The PDK used here is ASAP7 with modified .lib files: the timing, capacitance and power values were changed, while the .lef, .gds and wire RC files are unchanged. All results below are for the modified .lib, and differ from what the original PDK gives.

### src/rtl/seg7_scan_display_pkg.sv
// Shared types and segment patterns for the 4-digit multiplexed clock display.
package seg7_pkg;

    typedef logic [1:0] digit_idx_t;
    typedef logic [3:0] bcd_t;

    localparam int NUM_DIGITS = 4;

    // Active-low patterns, bit order {g,f,e,d,c,b,a}
    localparam logic [6:0] SEG_0    = 7'h40;
    localparam logic [6:0] SEG_1    = 7'h79;
    localparam logic [6:0] SEG_2    = 7'h24;
    localparam logic [6:0] SEG_3    = 7'h30;
    localparam logic [6:0] SEG_4    = 7'h19;
    localparam logic [6:0] SEG_5    = 7'h12;
    localparam logic [6:0] SEG_6    = 7'h02;
    localparam logic [6:0] SEG_7    = 7'h78;
    localparam logic [6:0] SEG_8    = 7'h00;
    localparam logic [6:0] SEG_9    = 7'h10;
    localparam logic [6:0] SEG_DASH = 7'h3F;
    localparam logic [6:0] SEG_OFF  = 7'h7F;

endpackage

### src/rtl/seg7_scan_display_if.sv
// Time-digit inputs and display drive lines between the time counter and the scanner.
interface seg7_scan_display_if;
    import seg7_pkg::*;

    bcd_t       min;
    bcd_t       min2;
    bcd_t       hr1;
    bcd_t       hr2;
    logic       sec_tick;
    logic       blink_en;
    logic [6:0] seg;
    logic       dp;
    logic [3:0] an;

    // Time source side: supplies digits and tick, observes the display lines
    modport master (
        output min, min2, hr1, hr2, sec_tick, blink_en,
        input  seg, dp, an
    );

    // Scanner side
    modport slave (
        input  min, min2, hr1, hr2, sec_tick, blink_en,
        output seg, dp, an
    );

endinterface

### src/rtl/seg7_scan_display_bcd_to_seg7.sv
// Stateless BCD to active-low 7-segment decoder; non-BCD codes show a dash.
module bcd_to_seg7
    import seg7_pkg::*;
(
    input  bcd_t       bcd_i,
    output logic [6:0] seg_o
);

    // Lookup of the segment pattern for one digit
    always_comb begin
        seg_o = SEG_DASH;
        case (bcd_i)
            4'd0: seg_o = SEG_0;
            4'd1: seg_o = SEG_1;
            4'd2: seg_o = SEG_2;
            4'd3: seg_o = SEG_3;
            4'd4: seg_o = SEG_4;
            4'd5: seg_o = SEG_5;
            4'd6: seg_o = SEG_6;
            4'd7: seg_o = SEG_7;
            4'd8: seg_o = SEG_8;
            4'd9: seg_o = SEG_9;
            default: seg_o = SEG_DASH;
        endcase
    end

endmodule

### src/rtl/seg7_scan_display.sv
// Time-multiplexed 4-digit common-anode display scanner with per-frame digit
// capture, hour-tens zero blanking, blinking colon and inter-digit dead time.
module seg7_scan_display
    import seg7_pkg::*;
#(
    parameter int CLK_HZ    = 100_000_000,
    parameter int SLOT_HZ   = 4_000,
    parameter int BLANK_CYC = 64
) (
    input  logic                 clk,
    input  logic                 rst,
    seg7_scan_display_if.slave   bus
);

    localparam int DIV   = CLK_HZ / SLOT_HZ;
    localparam int PRE_W = (DIV > 1) ? $clog2(DIV) : 1;
    localparam logic [PRE_W-1:0] PRE_LAST = PRE_W'(DIV - 1);
    localparam logic [PRE_W-1:0] BLANK_V  = PRE_W'(BLANK_CYC);

    if (DIV < 2) begin : g_div_chk
        $error("seg7_scan_display: CLK_HZ/SLOT_HZ must be at least 2");
    end
    if (BLANK_CYC >= DIV) begin : g_blank_chk
        $error("seg7_scan_display: BLANK_CYC must be smaller than the slot length");
    end

    logic [PRE_W-1:0] pre_q, pre_d;
    digit_idx_t       idx_q, idx_d;
    bcd_t [3:0]       snap_q, snap_d;
    logic             colon_q, colon_d;
    logic [3:0]       an_q, an_d;
    logic [6:0]       seg_q, seg_d;
    logic             dp_q, dp_d;

    logic             slot_end;
    logic             frame_end;
    bcd_t             cur_digit;
    logic [6:0]       cur_seg;

    assign slot_end  = (pre_q == PRE_LAST);
    assign frame_end = slot_end && (idx_q == 2'd3);
    assign cur_digit = snap_q[idx_q];

    bcd_to_seg7 u_dec (
        .bcd_i (cur_digit),
        .seg_o (cur_seg)
    );

    // Scan timing, frame capture and colon state; a tick and a slot
    // boundary in the same cycle update independent registers
    always_comb begin
        pre_d   = slot_end ? '0 : pre_q + 1'b1;
        idx_d   = slot_end ? idx_q + 2'd1 : idx_q;
        snap_d  = frame_end ? {bus.hr2, bus.hr1, bus.min2, bus.min} : snap_q;
        colon_d = colon_q;
        if (!bus.blink_en) begin
            colon_d = 1'b1;
        end else if (bus.sec_tick) begin
            colon_d = ~colon_q;
        end
    end

    // Next display drive: dark during the dead time, otherwise one digit lit
    always_comb begin
        an_d  = 4'hF;
        seg_d = SEG_OFF;
        dp_d  = 1'b1;
        if (pre_q >= BLANK_V) begin
            an_d  = ~(4'b0001 << idx_q);
            seg_d = cur_seg;
            dp_d  = (idx_q == 2'd2) ? ~colon_q : 1'b1;
            // Hour tens of zero is suppressed rather than shown as a leading 0
            if ((idx_q == 2'd3) && (snap_q[3] == 4'd0)) begin
                an_d = 4'hF;
            end
        end
    end

    // State and registered outputs
    always_ff @(posedge clk) begin
        if (rst) begin
            pre_q   <= '0;
            idx_q   <= '0;
            snap_q  <= '0;
            colon_q <= 1'b1;
            an_q    <= 4'hF;
            seg_q   <= SEG_OFF;
            dp_q    <= 1'b1;
        end else begin
            pre_q   <= pre_d;
            idx_q   <= idx_d;
            snap_q  <= snap_d;
            colon_q <= colon_d;
            an_q    <= an_d;
            seg_q   <= seg_d;
            dp_q    <= dp_d;
        end
    end

    assign bus.an  = an_q;
    assign bus.seg = seg_q;
    assign bus.dp  = dp_q;

endmodule

### src/flat_wrapper.sv
// flat-port wrapper written by rule: the top's interface ports become plain ports
module seg7_scan_display_flat import seg7_pkg::*;
#(
    parameter int CLK_HZ    = 100_000_000,
    parameter int SLOT_HZ   = 4_000,
    parameter int BLANK_CYC = 64
)
  (clk, rst, bus_min, bus_min2, bus_hr1, bus_hr2, bus_sec_tick, bus_blink_en, bus_seg, bus_dp, bus_an);
  seg7_scan_display_if bus_i ();
  input  logic clk;
  input  logic rst;
  input wire logic [$bits(bus_i.min)-1:0] bus_min;
  input wire logic [$bits(bus_i.min2)-1:0] bus_min2;
  input wire logic [$bits(bus_i.hr1)-1:0] bus_hr1;
  input wire logic [$bits(bus_i.hr2)-1:0] bus_hr2;
  input wire logic [$bits(bus_i.sec_tick)-1:0] bus_sec_tick;
  input wire logic [$bits(bus_i.blink_en)-1:0] bus_blink_en;
  output wire logic [$bits(bus_i.seg)-1:0] bus_seg;
  output wire logic [$bits(bus_i.dp)-1:0] bus_dp;
  output wire logic [$bits(bus_i.an)-1:0] bus_an;
  assign bus_i.min = bus_min;
  assign bus_i.min2 = bus_min2;
  assign bus_i.hr1 = bus_hr1;
  assign bus_i.hr2 = bus_hr2;
  assign bus_i.sec_tick = bus_sec_tick;
  assign bus_i.blink_en = bus_blink_en;
  assign bus_seg = bus_i.seg;
  assign bus_dp = bus_i.dp;
  assign bus_an = bus_i.an;
  seg7_scan_display #(.CLK_HZ(CLK_HZ), .SLOT_HZ(SLOT_HZ), .BLANK_CYC(BLANK_CYC)) u_core (.clk(clk), .rst(rst), .bus(bus_i));
endmodule
### config.mk
export PLATFORM = asap7
export DESIGN_NAME = seg7_scan_display_flat
export DESIGN_NICKNAME = d
export VERILOG_FILES = /design/src/rtl/seg7_scan_display_pkg.sv /design/src/rtl/seg7_scan_display_if.sv /design/src/rtl/seg7_scan_display_bcd_to_seg7.sv /design/src/rtl/seg7_scan_display.sv /design/src/flat_wrapper.sv
export SDC_FILE = /design/constraint.sdc
export NUM_CORES = 1
export LEC_CHECK = 0
export BUFFER_PORTS_ARGS = -buffer_cell BUFx2_ASAP7_75t_R
export CORE_MARGIN = 1
export CORE_UTILIZATION = 58
export CORNER = TC
export DETAILED_ROUTE_END_ITERATION = 16
export PLACE_DENSITY = 0.77
export RECOVER_POWER = 25
export SLEW_MARGIN = 0
export SYNTH_ARGS = -nofsm -noshare
export SYNTH_HDL_FRONTEND = slang
export SYNTH_SLANG_ARGS = --single-unit
export TC_NLDM_LIB_FILES = /design/modified/asap7sc7p5t_AO_RVT_TT_nldm_211120.lib /design/modified/asap7sc7p5t_INVBUF_RVT_TT_nldm_220122.lib /design/modified/asap7sc7p5t_OA_RVT_TT_nldm_211120.lib /design/modified/asap7sc7p5t_SIMPLE_RVT_TT_nldm_211120.lib /design/modified/asap7sc7p5t_SEQ_RVT_TT_nldm_220123.lib
### constraint.sdc
# times in ps, capacitances in fF
create_clock -name clk -period 600 [get_ports clk]
set_clock_uncertainty 10 [all_clocks]
set_input_delay 30 -clock clk [delete_from_list [all_inputs] [get_ports clk]]
set_output_delay 30 -clock clk [all_outputs]
set_load 1 [all_outputs]
### asap7_excerpts/config.mk
# Some lines of asap7/config.mk
# The design's config.mk overrides what is set with ?=.
export DONT_USE_CELLS          = *x1p*_ASAP7* *xp*_ASAP7*
export DONT_USE_CELLS          += SDF* ICG*
export PLACE_DENSITY ?= 0.60
export MIN_ROUTING_LAYER       ?= M2
export MIN_CLK_ROUTING_LAYER   ?= M4
export MAX_ROUTING_LAYER       ?= M7
### asap7_excerpts/tech.lef
# Some lines of asap7/lef/asap7_tech_1x_201209.lef
LAYER M1
  TYPE ROUTING ;
  DIRECTION VERTICAL ;
  PITCH 0.036 ;
  WIDTH 0.018 ;
END M1
LAYER M2
  TYPE ROUTING ;
  DIRECTION HORIZONTAL ;
  WIDTH 0.018 ;
  PITCH 0.045 0.036 ;
END M2
LAYER M3
  TYPE ROUTING ;
  DIRECTION VERTICAL ;
  PITCH 0.036 ;
  WIDTH 0.018 ;
END M3
LAYER M4
  TYPE ROUTING ;
  DIRECTION HORIZONTAL ;
  PITCH 0.048 ;
  WIDTH 0.024 ;
END M4
LAYER M5
  TYPE ROUTING ;
  DIRECTION VERTICAL ;
  PITCH 0.048 ;
  WIDTH 0.024 ;
END M5
LAYER M6
  TYPE ROUTING ;
  DIRECTION HORIZONTAL ;
  PITCH 0.064 ;
  WIDTH 0.032 ;
END M6
LAYER M7
  TYPE ROUTING ;
  DIRECTION VERTICAL ;
  PITCH 0.064 ;
  WIDTH 0.032 ;
  TYPE ROUTING ;
  DIRECTION VERTICAL ;
END M7
# Some lines of asap7/lef/asap7sc7p5t_28_R_1x_220121a.lef
SITE asap7sc7p5t
  CLASS CORE ;
  SIZE 0.054 BY 0.270 ;
END asap7sc7p5t
### asap7_excerpts/setRC.tcl
# Some lines of asap7/setRC.tcl
# kohm/um and fF/um, for estimates until the routed wires are extracted.
set_layer_rc -layer M2 -resistance 4.62311E-02 -capacitance 1.84542E-01
set_layer_rc -layer M3 -resistance 3.63251E-02 -capacitance 1.53955E-01
set_layer_rc -layer M4 -resistance 2.03083E-02 -capacitance 1.89434E-01
set_layer_rc -layer M5 -resistance 1.93005E-02 -capacitance 1.71593E-01
set_layer_rc -layer M6 -resistance 1.18619E-02 -capacitance 1.76146E-01
set_layer_rc -layer M7 -resistance 1.25311E-02 -capacitance 1.47030E-01
set_wire_rc -signal -resistance 3.23151E-02 -capacitance 1.73323E-01
set_wire_rc -clock -resistance 5.13971E-02 -capacitance 1.44549E-01
### asap7_excerpts/modified/cells.lib
/* modified .lib: these are not the original PDK's values */
/* An excerpt, not the whole library; the values are the modified ones that the flow read. It holds,
   for a selection of cell families, the type with the most total area after synthesis of run 1. It
   also covers part of the worst setup path after layout of run 1. Some of that path's arcs have
   their delay table, with only the index points near the path's slews and loads. Of an arc's
   conditions, only those that set its delay on the path are kept. The other tables are samples, cut
   to their first index points. Units and nominal conditions, the same in each file, are given once.
   Other cells, attributes and tables are omitted. */
/* /design/modified/asap7sc7p5t_AO_RVT_TT_nldm_211120.lib (modified) */
library (asap7sc7p5t_AO_RVT_TT_nldm_211120) {
  delay_model : table_lookup;
  capacitive_load_unit (1,ff);
  leakage_power_unit : "1pW";
  time_unit : "1ps";
  voltage_unit : "1V";
  nom_voltage : 0.7;
  lu_table_template (delay_template_7x7_x1) {
    variable_1 : input_net_transition;
    variable_2 : total_output_net_capacitance;
  }
  cell (AO21x1_ASAP7_75t_R) {
    area : 0.08748;
    leakage_power () {
      value : 107.986;
    }
    pin (Y) {
      direction : output;
      function : "(A1 * A2) + (B)";
      timing () {
        related_pin : "A1";
        timing_sense : positive_unate;
        timing_type : combinational;
        cell_rise (delay_template_7x7_x1) {
          index_1 ("5, 10");
          index_2 ("0.72, 1.44, 2.88");
          values ( \
            "19.5211, 23.3525, 30.3147", \
            "20.8182, 24.6478, 31.6036" \
          );
        }
      }
    }
    pin (A1) {
      direction : input;
      capacitance : 0.511543;
      rise_capacitance : 0.511543;
      fall_capacitance : 0.503681;
    }
    pin (A2) {
      direction : input;
      capacitance : 0.524418;
      rise_capacitance : 0.524418;
      fall_capacitance : 0.524041;
    }
    pin (B) {
      direction : input;
      capacitance : 0.525078;
      rise_capacitance : 0.519349;
      fall_capacitance : 0.525078;
    }
  }
}
/* /design/modified/asap7sc7p5t_INVBUF_RVT_TT_nldm_220122.lib (modified) */
library (asap7sc7p5t_INVBUF_RVT_TT_nldm_211120) {
  lu_table_template (delay_template_7x7_x1) {
    variable_1 : input_net_transition;
    variable_2 : total_output_net_capacitance;
  }
  cell (BUFx2_ASAP7_75t_R) {
    area : 0.0729;
    leakage_power () {
      value : 186.904;
    }
    pin (Y) {
      direction : output;
      function : "A";
      timing () {
        related_pin : "A";
        timing_sense : positive_unate;
        timing_type : combinational;
        cell_rise (delay_template_7x7_x1) {
          index_1 ("5, 10, 20");
          index_2 ("1.44, 2.88, 5.76");
          values ( \
            "20.0527, 23.9788, 31.0536", \
            "22.1577, 26.0013, 33.2057", \
            "25.983, 29.8525, 36.8961" \
          );
        }
      }
    }
    pin (A) {
      direction : input;
      capacitance : 0.373995;
      rise_capacitance : 0.373995;
      fall_capacitance : 0.373961;
    }
  }
  cell (INVx1_ASAP7_75t_R) {
    area : 0.04374;
    leakage_power () {
      value : 53.7167;
    }
    pin (Y) {
      direction : output;
      function : "!A";
      timing () {
        related_pin : "A";
        timing_sense : negative_unate;
        timing_type : combinational;
        cell_rise (delay_template_7x7_x1) {
          index_1 ("5, 10, 20");
          index_2 ("0.72, 1.44, 2.88");
          values ( \
            "12.8473, 18.3047, 28.9704", \
            "16.1808, 21.6056, 32.202", \
            "21.5634, 28.3996, 39.3662" \
          );
        }
      }
    }
    pin (A) {
      direction : input;
      capacitance : 0.539337;
      rise_capacitance : 0.539337;
      fall_capacitance : 0.539093;
    }
  }
}
/* /design/modified/asap7sc7p5t_OA_RVT_TT_nldm_211120.lib (modified) */
library (asap7sc7p5t_OA_RVT_TT_nldm_211120) {
  lu_table_template (delay_template_7x7_x1) {
    variable_1 : input_net_transition;
    variable_2 : total_output_net_capacitance;
  }
  power_lut_template (power_template_7x7_x1) {
    variable_1 : input_transition_time;
    variable_2 : total_output_net_capacitance;
  }
  cell (OA211x2_ASAP7_75t_R) {
    area : 0.11664;
    leakage_power () {
      value : 264.605;
    }
    pin (Y) {
      direction : output;
      function : "(A1 * B * C) + (A2 * B * C)";
      timing () {
        related_pin : "A1";
        timing_sense : positive_unate;
        timing_type : combinational;
        cell_rise (delay_template_7x7_x1) {
          index_1 ("5, 10, 20");
          index_2 ("1.44, 2.88");
          values ( \
            "33.0825, 38.3474", \
            "34.8544, 40.1259", \
            "38.7466, 43.999" \
          );
        }
      }
      internal_power () {
        related_pin : "C";
        when : "(!A1 * A2 * B)";
        rise_power (power_template_7x7_x1) {
          index_1 ("5, 10");
          index_2 ("1.44, 2.88");
          values ( \
            "0.125891, 0.130026", \
            "0.124573, 0.128801" \
          );
        }
      }
    }
    pin (A1) {
      direction : input;
      capacitance : 0.31726;
      rise_capacitance : 0.31403;
      fall_capacitance : 0.31726;
    }
    pin (A2) {
      direction : input;
      capacitance : 0.33599;
      rise_capacitance : 0.335823;
      fall_capacitance : 0.33599;
    }
    pin (B) {
      direction : input;
      capacitance : 0.255978;
      rise_capacitance : 0.255978;
      fall_capacitance : 0.251907;
    }
    pin (C) {
      direction : input;
      capacitance : 0.262895;
      rise_capacitance : 0.262895;
      fall_capacitance : 0.257306;
    }
  }
}
/* /design/modified/asap7sc7p5t_SIMPLE_RVT_TT_nldm_211120.lib (modified) */
library (asap7sc7p5t_SIMPLE_RVT_TT_nldm_211120) {
  lu_table_template (delay_template_7x7_x1) {
    variable_1 : input_net_transition;
    variable_2 : total_output_net_capacitance;
  }
  power_lut_template (power_template_7x7_x1) {
    variable_1 : input_transition_time;
    variable_2 : total_output_net_capacitance;
  }
  cell (AND2x4_ASAP7_75t_R) {
    area : 0.1458;
    pin (Y) {
      direction : output;
      function : "(A * B)";
      timing () {
        related_pin : "B";
        timing_sense : positive_unate;
        timing_type : combinational;
        cell_rise (delay_template_7x7_x1) {
          index_1 ("5, 10, 20, 40");
          index_2 ("2.88, 5.76");
          values ( \
            "29.5074, 35.1838", \
            "31.8827, 37.5394", \
            "36.9358, 42.5782", \
            "44.6707, 50.4543" \
          );
        }
      }
    }
    pin (A) {
      direction : input;
      capacitance : 0.961451;
      rise_capacitance : 0.961451;
      fall_capacitance : 0.940132;
    }
    pin (B) {
      direction : input;
      capacitance : 0.927232;
      rise_capacitance : 0.926323;
      fall_capacitance : 0.927232;
    }
  }
  cell (AND3x1_ASAP7_75t_R) {
    area : 0.08748;
    leakage_power () {
      value : 142.072;
    }
    pin (Y) {
      direction : output;
      function : "(A * B * C)";
    }
    pin (A) {
      direction : input;
      capacitance : 0.55437;
      rise_capacitance : 0.553756;
      fall_capacitance : 0.55437;
    }
    pin (B) {
      direction : input;
      capacitance : 0.519834;
      rise_capacitance : 0.519834;
      fall_capacitance : 0.508635;
    }
    pin (C) {
      direction : input;
      capacitance : 0.519153;
      rise_capacitance : 0.519153;
      fall_capacitance : 0.50692;
    }
  }
  cell (NAND2x1_ASAP7_75t_R) {
    area : 0.08748;
    leakage_power () {
      value : 132.291;
    }
    pin (Y) {
      direction : output;
      function : "(!A) + (!B)";
      timing () {
        related_pin : "A";
        timing_sense : negative_unate;
        timing_type : combinational;
        cell_rise (delay_template_7x7_x1) {
          index_1 ("5, 10");
          index_2 ("0.72, 1.44");
          values ( \
            "14.0091, 18.0108", \
            "16.3249, 20.4579" \
          );
        }
      }
      internal_power () {
        related_pin : "B";
        rise_power (power_template_7x7_x1) {
          index_1 ("5, 10, 20");
          index_2 ("0.72, 1.44, 2.88");
          values ( \
            "0.205529, 0.213704, 0.220326", \
            "0.197443, 0.203849, 0.211258", \
            "0.189444, 0.194318, 0.201701" \
          );
        }
      }
    }
    pin (A) {
      direction : input;
      capacitance : 0.683226;
      rise_capacitance : 0.683226;
      fall_capacitance : 0.65824;
    }
    pin (B) {
      direction : input;
      capacitance : 0.683328;
      rise_capacitance : 0.682302;
      fall_capacitance : 0.683328;
    }
  }
  cell (NOR2x1_ASAP7_75t_R) {
    area : 0.08748;
    leakage_power () {
      value : 96.8341;
    }
    pin (Y) {
      direction : output;
      function : "(!A * !B)";
      timing () {
        related_pin : "A";
        timing_sense : negative_unate;
        timing_type : combinational;
        cell_rise (delay_template_7x7_x1) {
          index_1 ("5, 10, 20");
          index_2 ("0.72, 1.44");
          values ( \
            "15.3836, 20.0341", \
            "17.8759, 22.563", \
            "21.8329, 27.0485" \
          );
        }
      }
    }
    pin (A) {
      direction : input;
      capacitance : 0.86117;
      rise_capacitance : 0.828819;
      fall_capacitance : 0.86117;
    }
    pin (B) {
      direction : input;
      capacitance : 0.874775;
      rise_capacitance : 0.874775;
      fall_capacitance : 0.872651;
    }
  }
  cell (OR3x1_ASAP7_75t_R) {
    area : 0.08748;
    leakage_power () {
      value : 153.119;
    }
    pin (Y) {
      direction : output;
      function : "(A) + (B) + (C)";
    }
    pin (A) {
      direction : input;
      capacitance : 0.561934;
      rise_capacitance : 0.561934;
      fall_capacitance : 0.559941;
    }
    pin (B) {
      direction : input;
      capacitance : 0.525409;
      rise_capacitance : 0.514656;
      fall_capacitance : 0.525409;
    }
    pin (C) {
      direction : input;
      capacitance : 0.525681;
      rise_capacitance : 0.513924;
      fall_capacitance : 0.525681;
    }
  }
  cell (OR5x1_ASAP7_75t_R) {
    area : 0.11664;
    pin (Y) {
      direction : output;
      function : "(A) + (B) + (C) + (D) + (E)";
      timing () {
        related_pin : "D";
        timing_sense : positive_unate;
        timing_type : combinational;
        cell_fall (delay_template_7x7_x1) {
          index_1 ("40, 80");
          index_2 ("2.88, 5.76, 11.52");
          values ( \
            "95.4208, 113.329, 144.375", \
            "104.095, 122.203, 153.331" \
          );
        }
      }
      timing () {
        related_pin : "E";
        timing_sense : positive_unate;
        timing_type : combinational;
        cell_fall (delay_template_7x7_x1) {
          index_1 ("40, 80, 160");
          index_2 ("0.72, 1.44, 2.88");
          values ( \
            "77.9846, 84.8397, 95.8167", \
            "85.3038, 92.2858, 103.416", \
            "94.7031, 102.006, 113.468" \
          );
        }
      }
    }
    pin (A) {
      direction : input;
      capacitance : 0.490828;
      rise_capacitance : 0.490828;
      fall_capacitance : 0.489532;
    }
    pin (B) {
      direction : input;
      capacitance : 0.446184;
      rise_capacitance : 0.435248;
      fall_capacitance : 0.446184;
    }
    pin (C) {
      direction : input;
      capacitance : 0.444606;
      rise_capacitance : 0.433357;
      fall_capacitance : 0.444606;
    }
    pin (D) {
      direction : input;
      capacitance : 0.445204;
      rise_capacitance : 0.434189;
      fall_capacitance : 0.445204;
    }
    pin (E) {
      direction : input;
      capacitance : 0.480647;
      rise_capacitance : 0.468834;
      fall_capacitance : 0.480647;
    }
  }
  cell (XNOR2x2_ASAP7_75t_R) {
    area : 0.16038;
    leakage_power () {
      value : 255.46;
    }
    pin (Y) {
      direction : output;
      function : "(A * B) + (!A * !B)";
    }
    pin (A) {
      direction : input;
      capacitance : 0.748944;
      rise_capacitance : 0.745663;
      fall_capacitance : 0.748944;
    }
    pin (B) {
      direction : input;
      capacitance : 0.724068;
      rise_capacitance : 0.724068;
      fall_capacitance : 0.643543;
    }
  }
  cell (XOR2x2_ASAP7_75t_R) {
    area : 0.16038;
    pin (Y) {
      direction : output;
      function : "(A * !B) + (!A * B)";
      timing () {
        related_pin : "B";
        timing_sense : negative_unate;
        timing_type : combinational;
        when : "A";
        cell_rise (delay_template_7x7_x1) {
          index_1 ("20, 40, 80");
          index_2 ("1.44, 2.88");
          values ( \
            "53.2126, 58.5566", \
            "61.4981, 66.935", \
            "73.3223, 78.6633" \
          );
        }
      }
    }
    pin (A) {
      direction : input;
      capacitance : 0.709044;
      rise_capacitance : 0.646143;
      fall_capacitance : 0.709044;
    }
    pin (B) {
      direction : input;
      capacitance : 0.748464;
      rise_capacitance : 0.748464;
      fall_capacitance : 0.742539;
    }
  }
}
/* /design/modified/asap7sc7p5t_SEQ_RVT_TT_nldm_220123.lib (modified) */
library (asap7sc7p5t_SEQ_RVT_TT_nldm_220123) {
  lu_table_template (delay_template_7x7) {
    variable_1 : input_net_transition;
    variable_2 : total_output_net_capacitance;
  }
  power_lut_template (passive_power_template_7x1) {
    variable_1 : input_transition_time;
  }
  cell (DFFHQNx1_ASAP7_75t_R) {
    area : 0.2916;
    leakage_power () {
      value : 365.282;
    }
    pin (QN) {
      direction : output;
      function : "IQN";
      timing () {
        related_pin : "CLK";
        timing_sense : non_unate;
        timing_type : rising_edge;
        cell_fall (delay_template_7x7) {
          index_1 ("10, 20, 40, 80");
          index_2 ("2.88, 5.76, 11.52");
          values ( \
            "76.4607, 92.1183, 118.108", \
            "80.5824, 96.244, 122.242", \
            "87.6734, 103.338, 129.355", \
            "97.4272, 113.101, 139.108" \
          );
        }
      }
    }
    pin (CLK) {
      direction : input;
      capacitance : 0.356052;
      rise_capacitance : 0.35585;
      fall_capacitance : 0.356052;
      internal_power () {
        when : "(!D * !QN)";
        fall_power (passive_power_template_7x1) {
          index_1 ("5, 10");
          values ( \
            "0.476285, 0.473436" \
          );
        }
      }
    }
    pin (D) {
      direction : input;
      capacitance : 0.419117;
      rise_capacitance : 0.419117;
      fall_capacitance : 0.41678;
    }
    ff (IQN,IQNN) {
      clocked_on : "CLK";
      next_state : "!D";
    }
  }
}
(results with the modified .lib)
**Word level (Yosys, flattened, before mapping)**

Memories as Yosys holds them, arrays and structs flattened. A register that Yosys moved wholly into a read port is not among the register bits.
Index checks and enable logic that the tools add are counted.

- Flip-flop bits (word level): 39
- Memory bits (read-only): 112
- Output and inout port bits: 12
- Memories: 1

- Add/subtract/negate cells: 2
- Magnitude comparators: 2
- Equal/unequal tests: 3
- Shift operators: 1
- Multiplexer cells: 2
- Bitwise operators: 5
- Reductions and logical operators: 8

Memories:

| memory | depth | bits a word | rd ports | clocked after Yosys merged registers in | write ports | line | source |
|---|---|---|---|---|---|---|---|
| (name not given) | 16 | 7 | 1 | 1 | 0 | seg7_scan_display_bcd_to_seg7.sv:12 | `case (bcd_i)` |

Operator list:

| kind | number |
|---|---|
| $add 15x1->15 const B | 1 |
| $eq 15x15->1 const B | 1 |
| $ge 15x7->1 const B | 1 |
| $bmux 4 s2 | 1 |
| $reduce_or 2->1 | 3 |
| $reduce_or 3->1 | 2 |
| $eq 2x2->1 const B | 2 |
| $logic_not 4->1 | 1 |
| $mux 4 | 1 |
| $not 1->1 | 4 |
| $not 4->4 | 1 |
| $shl 1x2->4 const A | 1 |
| $lt 2x3->1 const B | 1 |
| $add 2x1->2 const B | 1 |
| $logic_and 1x1->1 | 2 |

**Logic depth before layout (Yosys ltp)**

Gate-level depths: netlist of run 1.

- Depth in word-level cells: 3
- Mapped depth: 7
- Mapped depth without buffers: 5

**Hierarchy**

From an unflattened synthesis of run 1, not the netlist that was laid out.

- Cell total of the unflattened synthesis: 255
- Area total of the unflattened synthesis: 33.971 µm²

By module, submodules not included:

| module | times used | cells an instance | area an instance (µm²) |
|---|---|---|---|
| seg7_scan_display | 1 | 229 | 31.070 |
| bcd_to_seg7 | 1 | 26 | 2.901 |

**Worst setup path after synthesis of run 1**

OpenSTA, ideal clock, no wires.

- Kind: flip-flop to flip-flop
- Start: register u_core.pre_q[0]
- End: register u_core.pre_q[14]
- Setup time: 25.4 ps
- Data arrival time: 422.1 ps
- Data required time: 564.6 ps
- Path slack: 142.4 ps
- Cell stages (with the launch flop): 6
- Buffers on the path: 0
- Clock period less this slack: 457.6 ps
- Path through: DFFHQNx1 OR5x1 OR4x1 OR5x1 XOR2x2 AND2x4

- Word-level cells in the longest chain between the ends: 2

Ends and longest elaborated chain:

| what | line | source |
|---|---|---|
| start, declared | seg7_scan_display.sv:27 | `logic [PRE_W-1:0] pre_q, pre_d;` |
| start signal, assigned | seg7_scan_display.sv:90 | `pre_q <= pre_d;` |
| parallel branches: the longest is 2 deep, another holds $add 15x1->15 | n/a |  |

Several ways; the timed one is not identified.
A chain may end at the register's enable or synchronous reset.

**Worst setup path in the final report of run 1**

Ends and elaborated chain as after synthesis.

**Cells and area after synthesis of run 1, for the excerpt's cell types**

Cells by type:

| cell | number | total area (µm²) |
|---|---|---|
| DFFHQNx1 | 46 | 13.414 |
| NAND2x1 | 32 | 2.799 |
| OA211x2 | 22 | 2.566 |
| BUFx2 | 16 | 1.166 |
| INVx1 | 25 | 1.094 |
| AND3x1 | 11 | 0.962 |
| OR3x1 | 11 | 0.962 |
| AO21x1 | 10 | 0.875 |
| XNOR2x2 | 3 | 0.481 |
| XOR2x2 | 3 | 0.481 |
| OR5x1 | 4 | 0.467 |
| NOR2x1 | 3 | 0.262 |
| AND2x4 | 1 | 0.146 |
| types not in the excerpt (16) | 57 | 6.342 |
| all cells | 244 | 32.018 |

**Slew, load and delay along the final worst setup path of run 1**

Loads are pin plus wire capacitance. Wire resistance can move a delay away from a plain table lookup.

- Kind: flip-flop to flip-flop
- Clock arrival at the launching flip-flop: 58.0 ps

Arc by arc:

| cell | arc | transitions | wire delay to the input (ps) | input transition (ps) | fanout | output load (fF) | arc delay (ps) |
|---|---|---|---|---|---|---|---|
| DFFHQNx1 | CLK -> QN | rise -> fall | 0.0 | 38.2 | 5 | 3.25 | 88.9 |
| OR5x1 | D -> Y | fall -> fall | 0.2 | 47.9 | 5 | 3.20 | 99.0 |
| OR4x1 | C -> Y | fall -> fall | 0.3 | 52.1 | 6 | 3.91 | 89.5 |
| OR5x1 | E -> Y | fall -> fall | 0.6 | 56.8 | 2 | 1.37 | 87.2 |
| XOR2x2 | B -> Y | fall -> rise | 0.1 | 32.2 | 1 | 0.97 | 56.5 |
| AND2x4 | B -> Y | rise -> rise | 0.1 | 15.6 | 1 | 0.45 | 29.9 |

- Data arrival time: 510.4 ps
- Data required time: 633.4 ps
- Path slack: 123.0 ps

(results with the modified .lib)
==> results of run 1 <==
-- layout by cell type, fill, tap and decap left out, drive strengths merged, types with 2 or more instances in the layout --
master	n
AO211	2
OAI21	5
AOI211	3
DFFHQN	46
OA211	22
OR5	4
AO21	10
XOR2	3
INV	26
OR2	7
AND4	2
AO221	2
OR3	11
BUF	56
AND2	9
NOR2	3
OR4	7
NAND2	32
XNOR2	3
AND3	11
-- worst reg2reg max path, stage delays in order (launching register included) --
cell	delay (ps)
DFFHQNx1	89
OR5x1	99
OR4x1	90
OR5x1	88
XOR2x2	57
AND2x4	30
-- worst paths after layout --
check                                   endpoint  slack [ps]  depth (start not counted)
worst max-delay path            u_core.pre_q[14]         123                          5
worst min-delay path              u_core.colon_q           9                          3
worst max register to register  u_core.pre_q[14]         123                          5
worst min register to register     u_core.bus.dp          77                          1
-- per-stage QoR --
step | setup WS (ps) | std cells | util | cell area [um2] | total power [mW]
floorplan | 142 | 244 | - | 32.0 | 0.0814
global placement | 132 | 299 | 0.619 | 33.4 | 0.0838
detailed placement | 129 | 299 | 0.619 | 33.4 | 0.0838
CTS | 126 | 324 | 0.653 | 35.2 | 0.121
global route | 113 | 324 | 0.653 | 35.2 | 0.123
finish | 123 | 324 | 0.653 | 35.2 | 0.120
-- cells by family after synthesis --
kind of cell	after synthesis	share of synthesized area
AO/OA/AOI/OAI	48	0.183
flip-flops	46	0.419
XOR/XNOR	6	0.0301
buffers and inverters	56	0.115
AND/OR/NAND/NOR	88	0.253
-- metal layers --
metal,vias to the layer above,track usage
M1,864,-
M2,987,0.145
M3,76,0.117
M4,14,0.0335
M5,0,0.0239
M6,0,0
M7,-,0
-- state kept, by name, indices dropped and copies added, names as in the netlist --
register,flops
u_core.bus.an,4
u_core.pre_q,15
u_core.idx_q,2
u_core.bus.dp,1
u_core.snap_q,16
u_core.colon_q,1
u_core.bus.seg,7
-- what timing repair did --
action                    in CTS  in global routing
hold buffers                  17                  0
setup buffers                  0                  0
hold endpoints to repair      17                  0
-- layout make-up --
type | count | area (um2) | share of cell area
Clock buffer | 7 | 0.510 | 0.0145
Tap cell | 54 | 1.57 | 0.0447
Multi-Input combinational cell | 142 | 14.9 | 0.423
Timing Repair Buffer | 49 | 3.65 | 0.103
Inverter | 25 | 1.09 | 0.0310
Clock inverter | 1 | 0.0729 | 0.00207
Sequential cell | 46 | 13.4 | 0.381
-- power by group through the flow --
stage                     clock (mW)  sequential [mW]  combinational [mW]
after floorplan                    0           0.0791             0.00230
after global placement             0           0.0791             0.00466
after detailed placement           0           0.0791             0.00464
after CTS                     0.0382           0.0757             0.00665
after global routing          0.0406           0.0757             0.00700
final                         0.0373           0.0757             0.00669
==> impl_summary.log, run 1 <==
[metrics] number of nets at the end of the flow: 289
[metrics] Int Pwr: 0.0948 mW
[metrics] layout cell share with drive strength beyond 1: 0.389
[metrics] CTS tree: done
[metrics] sum of buffers and inverters on the critical path: 0
[metrics] total global-route track usage: 0.0651
[metrics] number of cell rows: 27
[metrics] PostCTS Resize Cnt: 0
[metrics] vias in the first global route: 1842
[metrics] Layout fillers: 271
[metrics] number of buffers on the longest clock path: 2
[metrics] Ports: 32
[metrics] total count of max-transition violations in the final report: 0
[metrics] Worst-path clk slew: 38 ps
[metrics] reg2reg start: u_core.pre_q[0]
[metrics] H-tree depth: 2
[metrics] Routability Congestion: 0.514
[metrics] Die Area: 88.9 um2
[metrics] Die X: 9.43 um
[metrics] worst hold path startpoint: bus_blink_en
[metrics] sort of element at the start of the critical path: flip-flop
[metrics] portion of total power attributed to sequential cells: 0.633
[metrics] sum of routed wire segments on M2: 188 um
[metrics] Starting Density: 0.594
[metrics] flip-flop cell with the highest count after synthesis: DFFHQNx1
[metrics] leading post-synthesis cells by cell area: DFFHQNx1 (42%), NAND2x1 (8.7%), OA211x2 (8.0%), BUFx2 (3.6%), BUFx3 (3.6%)
[metrics] WL M3: 189 um
[metrics] Leak: 48.9 nW
[metrics] most used standard cells in the synthesized netlist: DFFHQNx1 (46), NAND2x1 (32), INVx1 (25)
[metrics] Critical Path Fanout Max: 6
[metrics] Critical Path Most Common Cell: OR5x1
[metrics] largest area contributor in the netlist: DFFHQNx1
[metrics] reported net switching power: 0.0248 mW
[metrics] DRC violation count after routing: 0
[metrics] WP data required: 633 ps
[metrics] path type of the worst setup path: flip-flop to flip-flop
[metrics] WL M4: 39 um
[metrics] Hold Crit Class: primary input to flip-flop
[metrics] Max-Cap Viols: 0
[metrics] sequential area share after synthesis: 0.419
[metrics] uppermost routed layer: M5
[metrics] first-pass GRT wire length: 747 um
[metrics] grt ovf: 0
[metrics] count of inserted antenna diode cells: 0
[metrics] Clock Tree Root: BUFx2
[metrics] Combinational Power Share: 0.056
[metrics] worst endpoint data arrival time: 510 ps
[metrics] pin count of the biggest net entering global routing: 34
[metrics] number of standard cells after synthesis: 244
[metrics] Area Overhead vs Synth: 10.0%
[metrics] quantity of I/O buffers inserted on ports: 31
[metrics] worst hold margin: 9.11 ps
[metrics] drt initial violations: 59
[metrics] proportion of netlist area held by the largest area contributor: 0.419
[metrics] count of cell types in the netlist: 29
[metrics] number of nets in the synthesized netlist: 264
[metrics] run status: completed
[metrics] worst-path cell with the longest stage delay: OR5x1
[metrics] clock latency reported for the late side of the worst-skew pair: 59 ps
[metrics] Critical Path Source: u_core.pre_q[0]
[metrics] Post-Route Setup TNS: 0 ps
[metrics] kind of cell adding the most delay to the critical path: simple AND/OR/NAND/NOR gates
[metrics] post-DR vias/cell: 5.99
[metrics] CTS Buf Count: 5
[metrics] average routed wire per standard cell: 1.33 um
[metrics] Yosys reg bits: 46
[metrics] Max stage delay on crit path: 99 ps
[metrics] per-instance average area after synthesis: 0.131 um2
[metrics] final-report hold violation count: 0
[metrics] post-DP HPWL: 309 um
[metrics] power share of the clock group: 0.312
[metrics] pin slew with the least headroom to its limit: 184 ps
[metrics] Final Cycle Share: 0.795
[metrics] ANT nets after route: 0
[metrics] cell area after technology mapping: 32.0 um2
[metrics] number of clock sinks: 46
[metrics] slew margin rel.: 0.424
[metrics] P per Cell Area: 3400 nW/um2
[metrics] largest vdd supply drop: 911 uV
[metrics] crit path capture type: flip-flop
[metrics] crit path cell chain: OR5x1 > OR4x1 > OR5x1 > XOR2x2 > AND2x4
[metrics] final critical-path required period: 477 ps
[metrics] sw frac: 0.207
[metrics] top-count cell post-synth: DFFHQNx1
[metrics] number of iterations in the first detailed-routing pass: 3
[metrics] final routed wirelength across all metal layers: 432 um
[metrics] unrepaired setup endpoints after global routing: false
[metrics] core box area: 53.9 um2
[metrics] proportion of synthesized flip-flops having asynchronous set or reset: 0
[metrics] yosys warns: 1
[metrics] Fmax achieved: 2100 MHz
[metrics] routed vias: 1941
[metrics] final number of setup-violating endpoints: 0
[metrics] die span in y: 9.43 um
(Power assumes the default switching activity.)
==> run 2: changes to the inputs <==
--- a/config.mk
+++ b/config.mk
@@ -7,10 +7,10 @@
 export LEC_CHECK = 0
 export BUFFER_PORTS_ARGS = -buffer_cell BUFx2_ASAP7_75t_R
 export CORE_MARGIN = 1
-export CORE_UTILIZATION = 58
+export CORE_UTILIZATION = 52
 export CORNER = TC
 export DETAILED_ROUTE_END_ITERATION = 16
-export PLACE_DENSITY = 0.77
+export PLACE_DENSITY = 0.73
 export RECOVER_POWER = 25
 export SLEW_MARGIN = 0
 export SYNTH_ARGS = -nofsm -noshare
==> constraint.sdc (replaced) <==
# times in ps, capacitances in fF
create_clock -name clk -period 420 [get_ports clk]
set_clock_uncertainty 10 [all_clocks]
set_input_delay 21 -clock clk [delete_from_list [all_inputs] [get_ports clk]]
set_output_delay 21 -clock clk [all_outputs]
set_load 1 [all_outputs]
(results with the modified .lib)
==> run 2 against run 1 <==
The run now ends with setup timing unresolved. Critical path depth increased by 1. First-iteration DRC count decreased by 19%. Sequential power increased by 43%. Clock power increased by 48%. Routed wire length increased by 11%. Final area increased by 9.1%. Total power increased by 48%. Flip-flop and latch count unchanged. Setup slack got worse by 130 ps. Register-to-register slack got worse by 130 ps. Sequential share of layout area decreased by 3.2 points.
==> impl_summary.log, run 2 (synthesized netlist as in run 1, its figures left out) <==
[metrics] area of all placed cells without fillers: 38.4 um2 (was 35.2 um2)
[metrics] DRC violation count after routing: 0 (unchanged)
[metrics] final-report hold violation count: 0 (unchanged)
[metrics] Die Area: 96.9 um2 (was 88.9 um2)
[metrics] total global-route track usage: 0.0610 (was 0.0651)
[metrics] Max-Cap Viols: 0 (unchanged)
[metrics] path depth of the worst reg2reg path: 6 (was 5)
[metrics] count of inserted antenna diode cells: 0 (unchanged)
[metrics] final number of setup-violating endpoints: 13 (was 0)
[metrics] final critical-path required period: 426 ps (was 477 ps)
[metrics] unrepaired setup endpoints after global routing: true (was false)
[metrics] first-pass GRT wire length: 792 um (was 747 um)
[metrics] number of iterations in the first detailed-routing pass: 3 (unchanged)
[metrics] crit path capture type: flip-flop (unchanged)
[metrics] kind of cell adding the most delay to the critical path: simple AND/OR/NAND/NOR gates (unchanged)
[metrics] number of buffers on the longest clock path: 2 (unchanged)
[metrics] final routed wirelength across all metal layers: 479 um (was 432 um)
[metrics] average routed wire per standard cell: 1.35 um (was 1.33 um)
[metrics] total count of max-transition violations in the final report: 0 (unchanged)
[metrics] reg-to-reg endpoint: u_core.snap_q[3] (was u_core.pre_q[14])
[metrics] overall power after layout: 0.178 mW (was 0.120 mW)
[metrics] H-tree depth: 2 (unchanged)
[metrics] most frequent cells in the layout: BUFx2 (71), DFFHQNx1 (46), NAND2x1 (32), INVx1 (25), OA211x2 (22) (was BUFx2 (55), DFFHQNx1 (46), NAND2x1 (32), INVx1 (25), OA211x2 (22))
[metrics] quantity of I/O buffers inserted on ports: 31 (unchanged)
[metrics] Die X: 9.85 um (was 9.43 um)
[metrics] worst-path cell with the longest stage delay: DFFHQNx1 (was OR5x1)
[metrics] Area Overhead vs Synth: 20.1% (was 10.0%)
[metrics] CTS tree: done (unchanged)
[metrics] run status: complete, but fails checks (was completed)
[metrics] drt initial violations: 48 (was 59)
[metrics] register containing the most flip-flops in the final layout: u_core.snap_q (unchanged)
[metrics] Fmax achieved: 2350 MHz (was 2100 MHz)
[metrics] Ports: 32 (unchanged)
[metrics] commonest non-fill, non-tap cell in the layout: BUFx2 (unchanged)
[metrics] post-DR vias/cell: 5.96 (was 5.99)
[metrics] P per Cell Area: 4620 nW/um2 (was 3400 nW/um2)
[metrics] sum of buffers and inverters on the critical path: 1 (was 0)
[metrics] largest vdd supply drop: 1070 uV (was 911 uV)
[metrics] worst endpoint data arrival time: 458 ps (was 510 ps)
[metrics] Worst Hold Depth: 4 (was 3)
[metrics] utilization of the core after routing: 0.654 (was 0.653)
[metrics] crit path cell chain: OR3x1 > OR4x1 > OR5x1 > BUFx6f > NAND2x1 > OA211x2 (was OR5x1 > OR4x1 > OR5x1 > XOR2x2 > AND2x4)
[metrics] number of clock sinks: 46 (unchanged)
[metrics] Critical Path Fanout Max: 33 (was 6)
[metrics] grt ovf: 0 (unchanged)
[metrics] Setup WS post-layout: -5.85 ps (was 123 ps)
[metrics] reg2reg start: u_core.pre_q[0] (unchanged)
[metrics] Worst-path clk slew: 38 ps (about the same)
[metrics] Max stage delay on crit path: 86 ps (was 99 ps)
[metrics] worst hold path startpoint: bus_blink_en (unchanged)
[metrics] number of nets at the end of the flow: 319 (was 289)
[metrics] routed vias: 2121 (was 1941)
[metrics] core box area: 58.8 um2 (was 53.9 um2)
[metrics] WP data required: 453 ps (was 633 ps)
[metrics] vias in the first global route: 1844 (was 1842)
[metrics] number of flip-flops in the largest register: 16 (unchanged)
[metrics] Routability Congestion: 0.511 (was 0.514)
[metrics] Starting Density: 0.545 (was 0.594)
[metrics] failing checks: setup timing
[metrics] Hold Crit Class: primary input to flip-flop (unchanged)
[metrics] CTS Buf Count: 5 (unchanged)
[metrics] path type of the worst setup path: flip-flop to flip-flop (unchanged)
[metrics] Clock Tree Root: BUFx2 (unchanged)
[metrics] pin count of the biggest net entering global routing: 34 (unchanged)
[metrics] clock latency reported for the late side of the worst-skew pair: 59 ps (about the same)
[metrics] post-DP HPWL: 332 um (was 309 um)
[metrics] ANT nets after route: 0 (unchanged)
[metrics] placed instance area: 35.1 um2 (was 33.4 um2)
[metrics] slew margin rel.: 0.463 (was 0.424)
[metrics] Leak: 57.2 nW (was 48.9 nW)
[metrics] number of cell rows: 28 (was 27)
[metrics] Final Cycle Share: 1.01 (was 0.795)
[metrics] layout cell share with drive strength beyond 1: 0.450 (was 0.389)
[metrics] pin slew with the least headroom to its limit: 172 ps (was 184 ps)
[metrics] sort of element at the start of the critical path: flip-flop (unchanged)
[metrics] worst hold endpoint: u_core.colon_q (unchanged)
[metrics] register-to-register setup slack: -6 ps (was 123 ps)
[metrics] die span in y: 9.85 um (was 9.43 um)
run 2: per-layer routing:
layer	part of all wire	wire length, um	GRT usage	vias to the layer above
M5	0.025	12	0.0186	0
M7	0	0	0	-
M6	0	0	0	0
M1	-	-	-	924
M2	0.44	211	0.146	1095
M4	0.071	34	0.0266	12
M3	0.46	221	0.108	90
run 2: worst max-delay path by stage:
stage	depth (start not counted)	from	slack, ps	endpoint
final	6	u_core.pre_q[0]	-6	u_core.snap_q[3]
after global routing	5	u_core.pre_q[1]	-14	u_core.pre_q[14]
after CTS	6	u_core.pre_q[0]	0.03	u_core.snap_q[14]
after detailed placement	6	u_core.pre_q[0]	-0.7	u_core.snap_q[11]
after global placement	5	u_core.pre_q[1]	-0.01	u_core.pre_q[14]
after floorplan	5	u_core.pre_q[1]	-23	u_core.pre_q[14]
run 2: per-stage QoR:
stage,std cells,hold slack [ps],setup slack (ps),TNS [ps]
finish,356,20.2,-5.85,-50.1
global route,356,15.6,-14.4,-202
CTS,340,0.622,0.0294,0
detailed placement,312,55.1,-0.718,-2.80
global placement,312,54.8,-0.0102,-0.0102
floorplan,244,31.1,-22.9,-285
run 2: final cells by class:
class | count | area (um2)
Clock buffer | 7 | 0.554
Clock inverter | 1 | 0.0583
Fill cell | 287 | 20.3
Inverter | 25 | 1.09
Multi-Input combinational cell | 142 | 14.9
Sequential cell | 46 | 13.4
Tap cell | 56 | 1.63
Timing Repair Buffer | 79 | 6.78
run 2: power breakdown:
part	switching [mW]	internal [mW]
combinational	0.00374	0.0108
clock	0.0317	0.0234
sequential	0.000706	0.107
total	0.0361	0.141
run 2: worst register-to-register path: stages (launching register included):
cell and delay [ps]:
DFFHQNx1 86, OR3x1 71, OR4x1 70, OR5x1 73, BUFx6f 37, NAND2x1 27, OA211x2 36
run 2: timing repair:
action                                 in CTS  in global routing
setup buffers                               2                  0
endpoints found under the hold margin      17                 16
hold buffers                               18                 16
resized for setup                           0                  0
setup endpoints to repair                  17                 18
gates cloned                                0                  0
pin swaps                                   0                  1
==> run 3: changes to the inputs <==
--- a/config.mk
+++ b/config.mk
@@ -7,10 +7,10 @@
 export LEC_CHECK = 0
 export BUFFER_PORTS_ARGS = -buffer_cell BUFx2_ASAP7_75t_R
 export CORE_MARGIN = 1
-export CORE_UTILIZATION = 52
+export CORE_UTILIZATION = 50
 export CORNER = TC
 export DETAILED_ROUTE_END_ITERATION = 16
-export PLACE_DENSITY = 0.73
+export PLACE_DENSITY = 0.71
 export RECOVER_POWER = 25
 export SLEW_MARGIN = 0
 export SYNTH_ARGS = -nofsm -noshare
(results with the modified .lib)
==> run 3 against run 2 <==
Flip-flop and latch count did not move. First-iteration DRC count fell by 8.3%. The run still ends with setup timing unresolved. Die area rose by 3.2%. Cell count rose by 1.7%. Setup slack lost 1.5 ps. Routed wire length up 6.9%. Global-route usage rose by 0.30 points.
==> impl_summary.log, run 3 (synthesized netlist as in run 1, its figures left out) <==
[metrics] final routed wirelength across all metal layers: 512 um (was 479 um)
[metrics] die span in y: 10.0 um (was 9.85 um)
[metrics] average routed wire per standard cell: 1.41 um (was 1.35 um)
[metrics] unrepaired setup endpoints after global routing: true (unchanged)
[metrics] drt initial violations: 44 (was 48)
[metrics] WP data required: 456 ps (was 453 ps)
[metrics] Post-Route Setup TNS: -67.1 ps (was -50.1 ps)
[metrics] CTS Buf Count: 5 (unchanged)
[metrics] number of flip-flops in the largest register: 16 (unchanged)
[metrics] slew margin rel.: 0.445 (was 0.463)
[metrics] CTS tree: done (unchanged)
[metrics] Max-Cap Viols: 0 (unchanged)
[metrics] final critical-path required period: 427 ps (was 426 ps)
[metrics] path type of the worst setup path: flip-flop to flip-flop (unchanged)
[metrics] number of buffers on the longest clock path: 2 (unchanged)
[metrics] Clock Tree Root: BUFx2 (unchanged)
[metrics] failing checks: setup timing (unchanged)
[metrics] register-to-register setup slack: -7 ps (was -6 ps)
[metrics] Die Area: 100 um2 (was 96.9 um2)
[metrics] commonest non-fill, non-tap cell in the layout: BUFx2 (unchanged)
[metrics] total global-route track usage: 0.0640 (was 0.0610)
[metrics] largest vdd supply drop: 1340 uV (was 1070 uV)
[metrics] quantity of I/O buffers inserted on ports: 31 (unchanged)
[metrics] Routability Congestion: 0.530 (was 0.511)
[metrics] DRC violation count after routing: 0 (unchanged)
[metrics] reg2reg start: u_core.pre_q[1] (was u_core.pre_q[0])
[metrics] final-report hold violation count: 0 (unchanged)
[metrics] Leak: 59.7 nW (was 57.2 nW)
[metrics] utilization of the core after routing: 0.632 (was 0.654)
[metrics] post-DP HPWL: 337 um (was 332 um)
[metrics] sort of element at the start of the critical path: flip-flop (unchanged)
[metrics] core box area: 62.2 um2 (was 58.8 um2)
[metrics] Critical Path Source: u_core.pre_q[1] (was u_core.pre_q[0])
[metrics] end of the critical path: u_core.snap_q[9] (was u_core.snap_q[3])
[metrics] total count of max-transition violations in the final report: 0 (unchanged)
[metrics] layout cell share with drive strength beyond 1: 0.470 (was 0.450)
[metrics] number of nets at the end of the flow: 323 (was 319)
[metrics] register containing the most flip-flops in the final layout: u_core.snap_q (unchanged)
[metrics] post-DR vias/cell: 6.05 (was 5.96)
[metrics] reg-to-reg endpoint: u_core.snap_q[9] (was u_core.snap_q[3])
[metrics] count of inserted antenna diode cells: 0 (unchanged)
[metrics] number of clock sinks: 46 (unchanged)
[metrics] pin slew with the least headroom to its limit: 177 ps (was 172 ps)
[metrics] P per Cell Area: 4550 nW/um2 (was 4620 nW/um2)
[metrics] Worst-path clk slew: 40 ps (was 38 ps)
[metrics] clock latency reported for the late side of the worst-skew pair: 61 ps (was 59 ps)
[metrics] number of iterations in the first detailed-routing pass: 3 (unchanged)
[metrics] area of all placed cells without fillers: 39.3 um2 (was 38.4 um2)
[metrics] Hold Crit Class: primary input to flip-flop (unchanged)
[metrics] path depth of the worst reg2reg path: 6 (unchanged)
[metrics] pin count of the biggest net entering global routing: 34 (unchanged)
[metrics] worst endpoint data arrival time: 463 ps (was 458 ps)
[metrics] Area Overhead vs Synth: 22.6% (was 20.1%)
[metrics] most frequent cells in the layout: BUFx2 (71), DFFHQNx1 (46), NAND2x1 (28), INVx1 (25), OA211x2 (22) (was BUFx2 (71), DFFHQNx1 (46), NAND2x1 (32), INVx1 (25), OA211x2 (22))
[metrics] grt ovf: 0 (unchanged)
[metrics] Setup WS post-layout: -7.37 ps (was -5.85 ps)
[metrics] number of cell rows: 29 (was 28)
[metrics] Fmax achieved: 2340 MHz (was 2350 MHz)
[metrics] Final Cycle Share: 1.02 (was 1.01)
[metrics] crit path capture type: flip-flop (unchanged)
[metrics] Critical Path Fanout Max: 8 (was 33)
[metrics] run status: complete, but fails checks (unchanged)
[metrics] first-pass GRT wire length: 850 um (was 792 um)
[metrics] Die X: 10.0 um (was 9.85 um)
[metrics] H-tree depth: 2 (unchanged)
[metrics] Starting Density: 0.515 (was 0.545)
[metrics] routed vias: 2191 (was 2121)
[metrics] vias in the first global route: 2050 (was 1844)
[metrics] final number of setup-violating endpoints: 18 (was 13)
[metrics] Ports: 32 (unchanged)
[metrics] placed instance area: 35.3 um2 (was 35.1 um2)
[metrics] ANT nets after route: 0 (unchanged)
## run 3: cell count changes in the layout (fill, tap and decap cells not counted)
cell     delta
NAND2x1     -4
INVx3       +2
NAND2x2     +4
INVx2       -1
BUFx6f      +3
## run 3: metrics by stage
stage	worst slack, ps	hold slack, ps	cells	total power [mW]
after floorplan	-22.9	31.1	244	0.116
after global placement	1.33	54.7	315	0.121
after detailed placement	-2.97	55.2	315	0.121
after CTS	-6.59	0.0302	356	0.178
after global routing	-20.6	16.1	362	0.182
final	-7.37	16.3	362	0.179
## run 3: area by class of cell
cell class / instances / area (um2)
Clock buffer: 6 / 0.481
Clock inverter: 2 / 0.146
Fill cell: 330 / 22.9
Inverter: 25 / 1.09
Multi-Input combinational cell: 142 / 15.1
Sequential cell: 46 / 13.4
Tap cell: 58 / 1.69
Timing Repair Buffer: 83 / 7.29
## run 3: repair_timing
item                                   4_1_cts  5_1_grt
setup buffers                                0        3
hold buffers                                33        1
gates cloned                                 0        2
setup endpoints to repair                   16       20
endpoints found under the hold margin       17        1
pin swaps                                    1        9
gates resized for setup                      0        6
## run 3: power breakdown
part | leakage, nW | internal [mW] | switching (mW)
combinational | 43.0 | 0.0106 | 0.00367
sequential | 15.9 | 0.107 | 0.000763
clock | 0.815 | 0.0222 | 0.0343
## run 3: worst min-delay path by stage
stage,from,end,cells past startpoint
floorplan,rst,u_core.colon_q,1
global placement,bus_min[2],u_core.snap_q[2],2
detailed placement,bus_hr1[2],u_core.snap_q[10],2
CTS,bus_min[1],u_core.snap_q[1],3
global route,bus_hr1[1],u_core.snap_q[9],4
finish,bus_blink_en,u_core.colon_q,4
## run 3: routing by layer
metal,global-route usage,up-vias,routed length [um]
M1,-,932,-
M2,0.140,1149,215
M3,0.125,89,242
M4,0.0263,21,38
M5,0.0201,0,15
M6,0,0,0
M7,0,-,0
## run 3: critical path, stage by stage (launching register included)
cell      delay, ps
DFFHQNx1         87
OR3x1            72
OR4x1            70
OR5x1            79
BUFx6f           39
NAND2x1          17
OA211x2          38
